`config.mk`:
```
export PLATFORM = asap7
export DESIGN_NAME = axi_rd_rr_arbiter
export DESIGN_NICKNAME = d
export VERILOG_FILES = /design/src/rtl/axi_rd_rr_arbiter.sv
export SDC_FILE = /design/constraint.sdc
export NUM_CORES = 1
export LEC_CHECK = 0
export BUFFER_PORTS_ARGS = -buffer_cell BUFx2_ASAP7_75t_R
export CAP_MARGIN = 15
export CORE_ASPECT_RATIO = 0.8
export CORE_MARGIN = 1
export CORE_UTILIZATION = 39
export CORNER = BC
export CTS_BUF_LIST = BUFx4_ASAP7_75t_R BUFx8_ASAP7_75t_R
export CTS_CLUSTER_DIAMETER = 25
export DETAILED_ROUTE_END_ITERATION = 10
export GPL_TIMING_DRIVEN = 1
export PLACE_DENSITY = 0.9
export REMOVE_ABC_BUFFERS = 1
export SYNTH_ARGS = -nofsm -noshare
export SYNTH_HDL_FRONTEND = slang
export SYNTH_SLANG_ARGS = --single-unit
export TNS_END_PERCENT = 100
```
`constraint.sdc`:
```
# times in ps, capacitances in fF
create_clock -name clk -period 560 [get_ports clk]
set_input_delay 112 -clock clk [delete_from_list [all_inputs] [get_ports clk]]
set_output_delay 112 -clock clk [all_outputs]
set_load 1 [all_outputs]
```
`src/rtl/axi_rd_rr_arbiter.sv`:
```
`default_nettype none
// ============================================================================
// Module      : axi_rd_rr_arbiter
// Description : Round-robin arbiter sharing one AXI4 read port (AR/R) among
//               NUM_M read masters. The grant is registered and held for a
//               whole burst, until the R beat carrying rlast handshakes.
//               The number of beats received is checked against arlen.
// Revision    : 1.0 - initial release
// ============================================================================
module axi_rd_rr_arbiter #(
    parameter  int NUM_M  = 2,
    parameter  int ADDR_W = 32,
    parameter  int DATA_W = 32,
    parameter  int ID_W   = 4,
    localparam int IDX_W  = (NUM_M > 1) ? $clog2(NUM_M) : 1
) (
    input  logic                    clk,
    input  logic                    rst,        // asynchronous, active-low
    input  logic [NUM_M-1:0]        m_arvalid,
    output logic [NUM_M-1:0]        m_arready,
    input  logic [NUM_M*ADDR_W-1:0] m_araddr,
    input  logic [NUM_M*ID_W-1:0]   m_arid,
    input  logic [NUM_M*8-1:0]      m_arlen,
    input  logic [NUM_M*3-1:0]      m_arsize,
    input  logic [NUM_M*2-1:0]      m_arburst,
    output logic [NUM_M-1:0]        m_rvalid,
    input  logic [NUM_M-1:0]        m_rready,
    output logic [DATA_W-1:0]       m_rdata,
    output logic [1:0]              m_rresp,
    output logic                    m_rlast,
    output logic [ID_W-1:0]         m_rid,
    output logic                    s_arvalid,
    input  logic                    s_arready,
    output logic [ADDR_W-1:0]       s_araddr,
    output logic [ID_W-1:0]         s_arid,
    output logic [7:0]              s_arlen,
    output logic [2:0]              s_arsize,
    output logic [1:0]              s_arburst,
    input  logic                    s_rvalid,
    output logic                    s_rready,
    input  logic [DATA_W-1:0]       s_rdata,
    input  logic [1:0]              s_rresp,
    input  logic                    s_rlast,
    input  logic [ID_W-1:0]         s_rid,
    output logic [IDX_W-1:0]        grant_idx,
    output logic                    busy,
    output logic                    len_err
);

    typedef enum logic [1:0] {
        ST_IDLE = 2'd0,
        ST_ADDR = 2'd1,
        ST_DATA = 2'd2
    } state_t;

    state_t           state_q,    state_d;
    logic [IDX_W-1:0] grant_q,    grant_d;
    logic [IDX_W-1:0] rr_ptr_q,   rr_ptr_d;
    logic [7:0]       beat_cnt_q, beat_cnt_d;

    logic             win_found;
    logic [IDX_W-1:0] win_idx;
    logic             ar_hs;
    logic             r_hs;

    // Round-robin scan: first requester starting at rr_ptr and wrapping
    always_comb begin
        win_found = 1'b0;
        win_idx   = rr_ptr_q;
        for (int k = 0; k < NUM_M; k++) begin
            if (!win_found && m_arvalid[(int'(rr_ptr_q) + k) % NUM_M]) begin
                win_found = 1'b1;
                win_idx   = IDX_W'((int'(rr_ptr_q) + k) % NUM_M);
            end
        end
    end

    assign ar_hs = (state_q == ST_ADDR) && m_arvalid[grant_q] && s_arready;
    assign r_hs  = (state_q == ST_DATA) && s_rvalid && m_rready[grant_q];

    // AR payload follows the current owner; R payload is broadcast
    assign s_araddr  = m_araddr [int'(grant_q)*ADDR_W +: ADDR_W];
    assign s_arid    = m_arid   [int'(grant_q)*ID_W   +: ID_W];
    assign s_arlen   = m_arlen  [int'(grant_q)*8      +: 8];
    assign s_arsize  = m_arsize [int'(grant_q)*3      +: 3];
    assign s_arburst = m_arburst[int'(grant_q)*2      +: 2];
    assign m_rdata   = s_rdata;
    assign m_rresp   = s_rresp;
    assign m_rlast   = s_rlast;
    assign m_rid     = s_rid;
    assign grant_idx = grant_q;
    assign busy      = (state_q != ST_IDLE);

    // Handshake steering: only the granted master is connected to the port
    always_comb begin
        m_arready = '0;
        m_rvalid  = '0;
        s_arvalid = 1'b0;
        s_rready  = 1'b0;
        len_err   = 1'b0;
        case (state_q)
            ST_ADDR: begin
                s_arvalid          = m_arvalid[grant_q];
                m_arready[grant_q] = s_arready;
            end
            ST_DATA: begin
                m_rvalid[grant_q] = s_rvalid;
                s_rready          = m_rready[grant_q];
                // Early rlast or a missing rlast on the expected final beat
                len_err = r_hs && ((s_rlast && (beat_cnt_q != 8'd0)) ||
                                   (!s_rlast && (beat_cnt_q == 8'd0)));
            end
            default: ;
        endcase
    end

    // Next-state logic for arbitration FSM, pointer and beat counter
    always_comb begin
        state_d    = state_q;
        grant_d    = grant_q;
        rr_ptr_d   = rr_ptr_q;
        beat_cnt_d = beat_cnt_q;
        case (state_q)
            ST_IDLE: begin
                if (win_found) begin
                    grant_d = win_idx;
                    state_d = ST_ADDR;
                end
            end
            ST_ADDR: begin
                // A dropped arvalid keeps the grant; nothing is reassigned
                if (ar_hs) begin
                    beat_cnt_d = s_arlen;
                    state_d    = ST_DATA;
                end
            end
            ST_DATA: begin
                if (r_hs) begin
                    if (beat_cnt_q != 8'd0) begin
                        beat_cnt_d = beat_cnt_q - 8'd1;
                    end
                    // The FSM always follows rlast, even on a length mismatch
                    if (s_rlast) begin
                        rr_ptr_d = IDX_W'((int'(grant_q) + 1) % NUM_M);
                        state_d  = ST_IDLE;
                    end
                end
            end
            default: state_d = ST_IDLE;
        endcase
    end

    // State registers with asynchronous active-low reset
    always_ff @(posedge clk or negedge rst) begin
        if (!rst) begin
            state_q    <= ST_IDLE;
            grant_q    <= '0;
            rr_ptr_q   <= '0;
            beat_cnt_q <= 8'd0;
        end else begin
            state_q    <= state_d;
            grant_q    <= grant_d;
            rr_ptr_q   <= rr_ptr_d;
            beat_cnt_q <= beat_cnt_d;
        end
    end

endmodule
`default_nettype wire
```
---- Yosys cells after proc, flatten, opt, wreduce, memory -nomap -nowiden ----
Cells that the tools add are included.
storage, ports and cells
  logic and storage cells ................. 76
  bits in registers ....................... 12
cells by class
  reductions and logical operators ........ 21
  magnitude comparators ................... 4
  shift operators ......................... 5
  add/subtract/negate cells ............... 3
  bitwise gates (word level) .............. 3
  multiply operators ...................... 1
  equal/unequal tests ..................... 7
  muxes and demuxes ....................... 28
operators by type and width
  operator             count
  $shiftx 64x7->32     1
  $mux 8               3
  $mux 1               16
  $pmux 8 s2           1
  $shiftx 16x5->8      1
  $mux 2               6
  $logic_and 1x1->1    9
  $logic_not 8->1      1
  $ne 2x2->1 const B   4
  $reduce_and 4->1     2
  $reduce_bool 8->1    1
  $shiftx 8x4->4       1
  $sub 8x1->8 const B  1
  $pmux 2 s3           1
  $shiftx 6x4->3       1
  $and 2x2->2          2
  $lt 1x2->1 const B   2
  $reduce_bool 2->1    2
  $shiftx 4x3->2       1
  $lt 2x3->1 const B   1
  $mul 1x2->3 const B  1
  $reduce_and 3->1     1
  $add 1x1->1 const B  2
  $eq 2x1->1 const B   1
  9 further kinds      10

---- Logic depth before layout (Yosys ltp) ----
Gate-level depths: netlist (run 1).
  depth after elaboration ................. 9
  gate-level depth with buffers ........... 6
  depth with buffers taken out ............ 5

---- Worst setup path after synthesis (run 1) ----
OpenSTA, ideal clock, no wires.
  path type ............................... in2out
  start point ............................. in m_rready[0]
  end point ............................... out len_err
  stages on the path ...................... 4
  data required time ...................... 448.0 ps
  arrival ................................. 175.7 ps
  buffers on the path ..................... 0
  path slack .............................. 272.3 ps
  path through ............................ AND2x4 AO21x2 AND3x1 AND2x2
between the ends
  word-level cells in the longest chain between the ends .. 5
RTL lines
  what                                       line  RTL
  start, declared                            27    input logic [NUM_M-1:0] m_rready,
  $mux 1 (not written as such) (2 in a row)  79    assign r_hs = (state_q == ST_DATA) && s_rvalid && m_rready[grant_q];
  $logic_and 1x1->1                          79
  $logic_and 1x1->1                          110   len_err = r_hs && ((s_rlast && (beat_cnt_q != 8'd0)) ||
  $mux 1                                     101   case (state_q)
  end, declared                              47    output logic len_err
Every way passes these cells. The select of a mux whose other input is x is not followed.

---- Worst setup path in the final report (run 1) ----
  start point ............................. reg grant_q (netlist: grant_idx)
  end point ............................... out len_err
between the ends
  word-level cells in the longest chain between the ends .. 5
RTL lines
  what                                       line  RTL
  start, declared                            57    logic [IDX_W-1:0] grant_q, grant_d;
  start signal, assigned                     162   grant_q <= grant_d;
  $mux 1 (not written as such) (2 in a row)  79
  $logic_and 1x1->1                          79
  $logic_and 1x1->1                          110
  $mux 1                                     101
Every way passes these cells. The select of a mux whose other input is x is not followed.

==> results.cfg, run 1 <==
[outcome]
outcome = finished, final reports clean

[sta]
finalHoldViolCount = 0
clock_skew_ps = 1.68
rsz0062_at_grt = false
finalSetupTns_ps = 0
fmax_mhz = 2860
finalCriticalPeriod_ps = 350
finalSetupViolations = 0
maxSlewHeadroom = 0.666
tightest_slew_ps = 107
layout_worst_path_cycle_share = 0.624
whs_ps = 40.0
drv_slew = 0

[clock_tree]
post-cts-setup-buffer-count = 0
cts_sinks = 12
cts_tree = built
clockBufferDepth = 2
cts_buffers = 3
cts_resized = 0
ctsHoldBuffers = 0
clk_pin_slew_ps = 11
clock_latency_ps = 36
htree_levels = 1
cts_root_buf = BUFx4

[yosys]
synth_common_cells = AO21x1, AND2x2, BUFx2, DFFASRHQNx1, INVx1
yosysMostFrequentCell = AO21x1
ys_types = 28
yosysWarnings = 1
avgSynthCellArea_um2 = 0.102
yosys.area.top_type = AO21x1
synthTopCellsByArea = AO21x1, AND2x2, DFFASRHQNx1, BUFx2, OA21x2
ys_seq_area_frac = 0.183
async_flop_share = 1.00
netlist.area_leader.share = 0.208
ys_seq_elements = 12
netlist_instances = 244
synthFlopType = DFFASRHQNx1
synth_area_um2 = 24.8

[route]
dr_wl_m3_um = 306
via_per_inst = 6.32
routed_wl_um = 913
dr.pass1.iters = 4
wl_per_cell_um = 2.15
postRouteAntennaNets = 0
m4WireLength_um = 242
drc_errors = 0
drt_iter0_markers = 20
drt-m2-wl_um = 211
vias = 2688

[critical_path]
critical_path_class = flip-flop to output port
cp_max_fo = 54
crit_path_end_kind = output port
critPathRequiredTime_ps = 448
cp-start-kind = flip-flop
cp.arrival_ps = 238

[pwr]
finalPower_uw = 440
vdd_drop_max_uv = 4200
leakage_nw = 21.2
powerDensity_nw_per_um2 = 12400

[final_layout]
fin_util = 0.569
nets = 520
syn2layout_area_growth_pct = 42.5
final_cell_area_um2 = 35.4
drive_above_1_share = 0.662
antenna_cells = 0

[global_route]
grt_pass1_wl_mm = 1.34
grt_max_degree = 56
track_usage = 0.106
gr-total-overflow = 0
grt_pass1_vias = 2638

[die]
fp-row-count = 26
core_area_um2 = 62.2
fp.dieH_um = 9.14
die_w_um = 10.9
initial_core_util = 0.399
io_pins = 242
dieArea_um2 = 99.8

[hold_path]
worstHoldPathType = flip-flop to flip-flop

[placement]
placed_cell_area_um2 = 35.1
port_buffers = 165
dp.final_hpwl_um = 795
gp_congestion = 0.618

[job]
cap_violations = 0
==> layer usage <==
metal	up-vias	track usage	part of all wire
M3	277	0.157	0.34
M5	38	0.0658	0.12
M4	129	0.135	0.27
M1	1031	-	-
M2	1211	0.150	0.23
M6	2	0.0566	0.049
M7	-	0	0
==> worst paths after layout <==
| path | startpoint | end | slack (ps) | cells after the start |
|---|---|---|---|---|
| worst min-delay path | rr_ptr_q$_DFFE_PN0P_ | rr_ptr_q$_DFFE_PN0P_ | 40 | 1 |
| min in group asynchronous | rst | beat_cnt_q[1]$_DFFE_PN0P_ | 76 | 1 |
| worst max register to register | grant_idx$_DFFE_PN0P_ | beat_cnt_q[0]$_DFFE_PN0P_ | 327 | 6 |
| worst max-delay path | grant_idx$_DFFE_PN0P_ | len_err | 210 | 6 |
| max in group asynchronous | rst | state_q[0]$_DFFE_PN0P_ | 473 | 1 |
| worst min register to register | rr_ptr_q$_DFFE_PN0P_ | rr_ptr_q$_DFFE_PN0P_ | 40 | 1 |
==> worst max-delay path: stages (launching register included) <==
cell and delay (ps):
DFFASRHQNx1 52, BUFx3 39, AND2x4 30, AO21x2 21, AND3x1 19, AND2x2 17
BUFx2 13
==> power by group <==
| group | internal [mW] | leakage [nW] | total [mW] | switching (mW) |
|---|---|---|---|---|
| clock network | 0.0128 | 0.228 | 0.0234 | 0.0106 |
| logic | 0.191 | 19.5 | 0.339 | 0.148 |
| registers | 0.0569 | 1.44 | 0.0770 | 0.0201 |
==> sequential cells by signal, indices dropped and copies added, names as in the netlist <==
signal	cells
beat_cnt_q	8
state_q	2
rr_ptr_q	1
grant_idx	1
==> final cells by class <==
| class | count | area (um2) |
|---|---|---|
| fillers | 348 | 26.8 |
| clock buffers | 3 | 0.306 |
| well taps | 52 | 1.52 |
| multi-input cells | 167 | 15.7 |
| flip-flops and latches | 12 | 4.55 |
| tie cells | 12 | 0.525 |
| repair buffers | 166 | 12.1 |
| inverters | 13 | 0.627 |
==> through the flow <==
step / cells / setup slack [ps]
final: 425 / 210
after global routing: 425 / 202
after CTS: 425 / 209
after detailed placement: 422 / 242
after global placement: 422 / 243
after floorplan: 204 / 192
==> layout by cell type, fill, tap and decap left out, drive strengths merged <==
master	count
OAI21	3
AO221	1
AND2	58
XNOR2	1
DFFASRHQN	12
INV	13
OA211	1
OA21	8
AND5	1
AND3	9
OR3	3
TIEHI	12
NOR2	1
OA22	4
OAI22	2
NAND2	7
OR4	1
AND4	4
AOI21	2
BUF	169
AO21	60
OR5	1
==> cell families after synthesis <==
| logic type | share of synthesized area |
|---|---|
| AO/OA/AOI/OAI | 0.314 |
| XOR/XNOR | 0.00646 |
| buffers and inverters | 0.181 |
| flip-flops | 0.183 |
| other | 0.00176 |
| AND/OR/NAND/NOR | 0.314 |
(Power assumes the default switching activity.)
==> run 2, diff against run 1 <==
Settings changed: CORE_UTILIZATION 39 to 32, PLACE_DENSITY 0.9 to 0.8.
Clock period 560 ps to 295 ps, I/O delays scaled along.
==> run 2 against run 1 <==
Against the previous run: global-route usage is 0.73 points lower; cell count increased by 1.9%; die area is 17% higher; worst setup slack worse by 170 ps; sequential share of layout area is 0.22 points lower; final area up 1.7%; power increased by 97%; largest power group unchanged; combinational power grew 94%; critical path type unchanged.
==> results.cfg, run 2 (same netlist as run 1, synthesis figures left out) <==
[outcome]
outcome = finished, final reports clean

[die]
die_w_um = 11.8
fp.dieH_um = 9.88
io_pins = 242
fp-row-count = 28
core_area_um2 = 73.9
initial_core_util = 0.336
dieArea_um2 = 117

[sta]
tightest_slew_ps = 56.6
drv_slew = 0
timing.final.ws_setup_ps = 39.3
rsz0062_at_grt = false
fmax_mhz = 3910
finalCriticalPeriod_ps = 256
clock_skew_ps = 1.51
maxSlewHeadroom = 0.823
finalSetupViolations = 0
finalHoldViolCount = 0
layout_worst_path_cycle_share = 0.867

[clock_tree]
ctsHoldBuffers = 0
clockBufferDepth = 2
cts_root_buf = BUFx4
cts_resized = 0
post-cts-setup-buffer-count = 0
cts_tree = built
cts_sinks = 12
htree_levels = 1
clock_latency_ps = 37
clk_pin_slew_ps = 13
cts_buffers = 3

[route]
drt_iter0_markers = 44
wl_per_cell_um = 2.26
routed_wl_um = 977
dr.pass1.iters = 4
postRouteAntennaNets = 0
vias = 2762
via_per_inst = 6.38
drt-m2-wl_um = 272
drc_errors = 0
dr_wl_m3_um = 318
m4WireLength_um = 250

[critical_path]
cpMaxStageDelayCell = DFFASRHQNx1
critPathRequiredTime_ps = 236
cp_max_fo = 15
crit_path_end_kind = output port
cp.arrival_ps = 197
timing.reg2reg.setup_slack_ps = 96
cp-start-kind = flip-flop
critical_path_class = flip-flop to output port
path_cells = INVx5, AO21x2, AND3x1, AND2x2, BUFx2
crit_path_max_incr_delay_ps = 63

[final_layout]
fin_util = 0.487
final_cell_area_um2 = 36.0
drive_above_1_share = 0.666
reg.largest.list = beat_cnt_q x8, state_q x2
largest_reg_flops = 8
largest_register = beat_cnt_q
layout_commonest_cell = BUFx2
final_cell_count_no_fill = 433
final_cell_mix = BUFx2, AO21x1, AND2x2
nets = 523
syn2layout_area_growth_pct = 45.0
antenna_cells = 0

[pwr]
clockPowerShare = 0.070
switching_share = 0.402
powerDensity_nw_per_um2 = 24100
vdd_drop_max_uv = 5910
leakage_nw = 21.6
power_switching_uw = 348
seqPwrFrac = 0.173
intPower_uw = 518
comb_power_share = 0.757

[global_route]
grt_max_degree = 42
grt_pass1_wl_mm = 1.43
gr-total-overflow = 0
grt_pass1_vias = 2825
track_usage = 0.0990

[hold_path]
worstHoldPathType = primary input to asynchronous set/reset pin

[job]
cap_violations = 0

[placement]
port_buffers = 165
gp_congestion = 0.607
dp_cells = 429
dp_slack_ps = 78.4
placed_cell_area_um2 = 35.5
dp.final_hpwl_um = 856
-- run 2: cell count changes in the layout (fill, tap and decap cells not counted), sizes merged --
cell  before  now
BUF      169  173
-- run 2: path summary, 6_finish.rpt --
check	startpoint	endpoint	cells after the start
min in group clk	rr_ptr_q$_DFFE_PN0P_	rr_ptr_q$_DFFE_PN0P_	1
setup reg to reg	grant_idx$_DFFE_PN0P_	beat_cnt_q[4]$_DFFE_PN0P_	5
setup / recovery	grant_idx$_DFFE_PN0P_	len_err	5
hold / removal	rst	beat_cnt_q[3]$_DFFE_PN0P_	1
hold reg to reg	rr_ptr_q$_DFFE_PN0P_	rr_ptr_q$_DFFE_PN0P_	1
max in group asynchronous	rst	beat_cnt_q[4]$_DFFE_PN0P_	1
-- run 2: worst max-delay path: cells and delay by family, from the launching register on --
| family | cells | cell delay, ps |
|---|---|---|
| and+or+nand+nor | 2 | 40 |
| buffers and inverters | 2 | 34 |
| DFF | 1 | 63 |
| AOI/OAI and AO/OA | 1 | 21 |
-- run 2: per-layer routing --
| metal | global-route usage | part of all wire |
|---|---|---|
| M7 | 0 | 0 |
| M6 | 0.0508 | 0.046 |
| M2 | 0.165 | 0.28 |
| M3 | 0.142 | 0.33 |
| M5 | 0.0385 | 0.091 |
| M4 | 0.127 | 0.26 |
-- run 2: area by class of cell --
type,instances,area (um2)
Timing Repair Buffer,169,12.4
Tie cell,12,0.525
Inverter,13,0.627
Sequential cell,12,4.55
Fill cell,399,37.9
Multi-Input combinational cell,167,15.7
Clock buffer,4,0.481
Tap cell,56,1.63
-- run 2: power groups by stage --
| stage | clock network (mW) | registers [mW] | logic, mW |
|---|---|---|---|
| final | 0.0609 | 0.150 | 0.656 |
| after CTS | 0.0615 | 0.149 | 0.662 |
| after global placement | 0 | 0.149 | 0.653 |
| after global routing | 0.0635 | 0.152 | 0.687 |
| after detailed placement | 0 | 0.150 | 0.661 |
| after floorplan | 0 | 0.173 | 0.419 |
-- run 2: per-stage QoR --
stage	hold WS [ps]	setup TNS, ps	power (mW)
2_1_floorplan	38.0	-34.7	0.592
3_3_place_gp	39.5	0	0.803
3_5_place_dp	40.0	0	0.811
4_1_cts	25.2	0	0.873
5_1_grt	25.1	0	0.903
6_report	25.1	0	0.867
==> run 3, diff against run 2 <==
Settings changed: CORE_ASPECT_RATIO 0.8 to 1.1.
==> run 3 against run 2 <==
Against the previous run: critical endpoint is now s_arlen[0]; clock skew shrank 0.092 ps; count of clock-buffer cells in the layout is the same; largest power group unchanged; clock power about the same; power is 0.65% lower.
==> results.cfg, run 3 (same netlist as run 1, synthesis figures left out) <==
[die]
die_w_um = 10.4
io_pins = 242
fp.dieH_um = 11.2
dieArea_um2 = 117
core_area_um2 = 74.6
fp-row-count = 33
initial_core_util = 0.333

[final_layout]
antenna_cells = 0
multi_input_area_um2 = 15.7
nets = 522
seqCellArea_um2 = 4.55
final_cell_area_um2 = 36.2
syn2layout_area_growth_pct = 45.8
largest_register = beat_cnt_q
reg.largest.list = beat_cnt_q x8, state_q x2
layout_commonest_cell = BUFx2
drive_above_1_share = 0.665
fillers = 434
fin_util = 0.485
largest_reg_flops = 8
final_cell_mix = BUFx2, AO21x1, AND2x2

[route]
drc_errors = 0
drt-m2-wl_um = 236
dr_wl_m3_um = 318
routed_wl_mm = 1.01
dr.pass1.iters = 4
vias = 2708
m4WireLength_um = 275
postRouteAntennaNets = 0
via_per_inst = 6.13
wl_per_cell_um = 2.29
drt_iter0_markers = 27

[sta]
finalCriticalPeriod_ps = 281
rsz0062_at_grt = false
fmax_mhz = 3560
finalSetupTns_ps = 0
finalHoldViolCount = 0
tightest_slew_ps = 74.7
clock_skew_ps = 1.42
finalSetupViolations = 0
layout_worst_path_cycle_share = 0.953
maxSlewHeadroom = 0.766
timing.final.ws_setup_ps = 13.7
drv_slew = 0

[clock_tree]
clk_pin_slew_ps = 13
htree_levels = 1
ctsHoldBuffers = 0
clockBufferDepth = 2
cts_buffers = 3
cts_tree = built
clock_latency_ps = 36
cts_root_buf = BUFx4
post-cts-setup-buffer-count = 0
cts_sinks = 12
cts_resized = 0

[outcome]
outcome = finished, final reports clean

[placement]
placed_cell_area_um2 = 35.7
gp_congestion = 0.613
dp.final_hpwl_um = 921
dp_slack_ps = 60.4
port_buffers = 165

[pwr]
power_switching_uw = 344
switching_share = 0.400
seqPwrFrac = 0.177
leakage_nw = 21.5
vdd_drop_max_uv = 4060
powerDensity_nw_per_um2 = 23800
clockPowerShare = 0.071
intPower_uw = 517
comb_power_share = 0.752
finalPower_uw = 861

[job]
cap_violations = 0

[critical_path]
cp.arrival_ps = 222
critPathRequiredTime_ps = 236
cp_max_fo = 35
cp-start-kind = flip-flop
critical_path_class = flip-flop to output port
crit_path_end_kind = output port

[global_route]
grt_max_degree = 41
grt_pass1_wl_mm = 1.46
track_usage = 0.102
grt_pass1_vias = 2779
gr-total-overflow = 0
grt-busiest-layer = M4
gr-usage-m3 = 0.141
use_m2 = 0.140
grt_util_m4 = 0.142

[hold_path]
worstHoldPathType = primary input to asynchronous set/reset pin
==> run 3: power by group through the flow <==
stage               sequential, mW  clock [mW]  combinational [mW]
finish                       0.153      0.0608               0.647
global route                 0.155      0.0633               0.677
CTS                          0.152      0.0615               0.651
detailed placement           0.153           0               0.650
global placement             0.152           0               0.646
floorplan                    0.173           0               0.419
==> run 3: critical path, stage by stage (launching register included) <==
cell and delay (ps):
DFFASRHQNx1 71, BUFx3 39, AND2x2 27, AO21x1 19, BUFx2 16
==> run 3: metrics by stage <==
step	hold slack (ps)	instances
after floorplan	38.0	204
after CTS	24.7	442
final	24.0	442
after global routing	24.7	442
after global placement	39.2	438
after detailed placement	39.5	438
==> run 3: metal layers <==
metal,share of wire,vias up
M5,0.14,18
M1,-,1036
M6,0.031,8
M4,0.27,145
M3,0.31,273
M7,0.0079,-
M2,0.23,1228
==> run 3: area by class of cell <==
cell class	count	share of cell area
multi-input combinational	167	0.435
tie	12	0.0145
sequential	12	0.126
tap	66	0.0532
inverter	13	0.0173
clock buffer	4	0.0133
timing repair buffer	168	0.341
==> run 3: worst paths after layout <==
kind | startpoint | to | slack, ps | depth (start not counted)
setup / recovery | grant_idx$_DFFE_PN0P_ | s_arlen[0] | 14 | 4
hold / removal | rst | beat_cnt_q[2]$_DFFE_PN0P_ | 24 | 1
setup reg to reg | grant_idx$_DFFE_PN0P_ | beat_cnt_q[4]$_DFFE_PN0P_ | 84 | 5
hold reg to reg | rr_ptr_q$_DFFE_PN0P_ | rr_ptr_q$_DFFE_PN0P_ | 39 | 1
max in group asynchronous | rst | beat_cnt_q[7]$_DFFE_PN0P_ | 262 | 1
min in group clk | rr_ptr_q$_DFFE_PN0P_ | rr_ptr_q$_DFFE_PN0P_ | 39 | 1
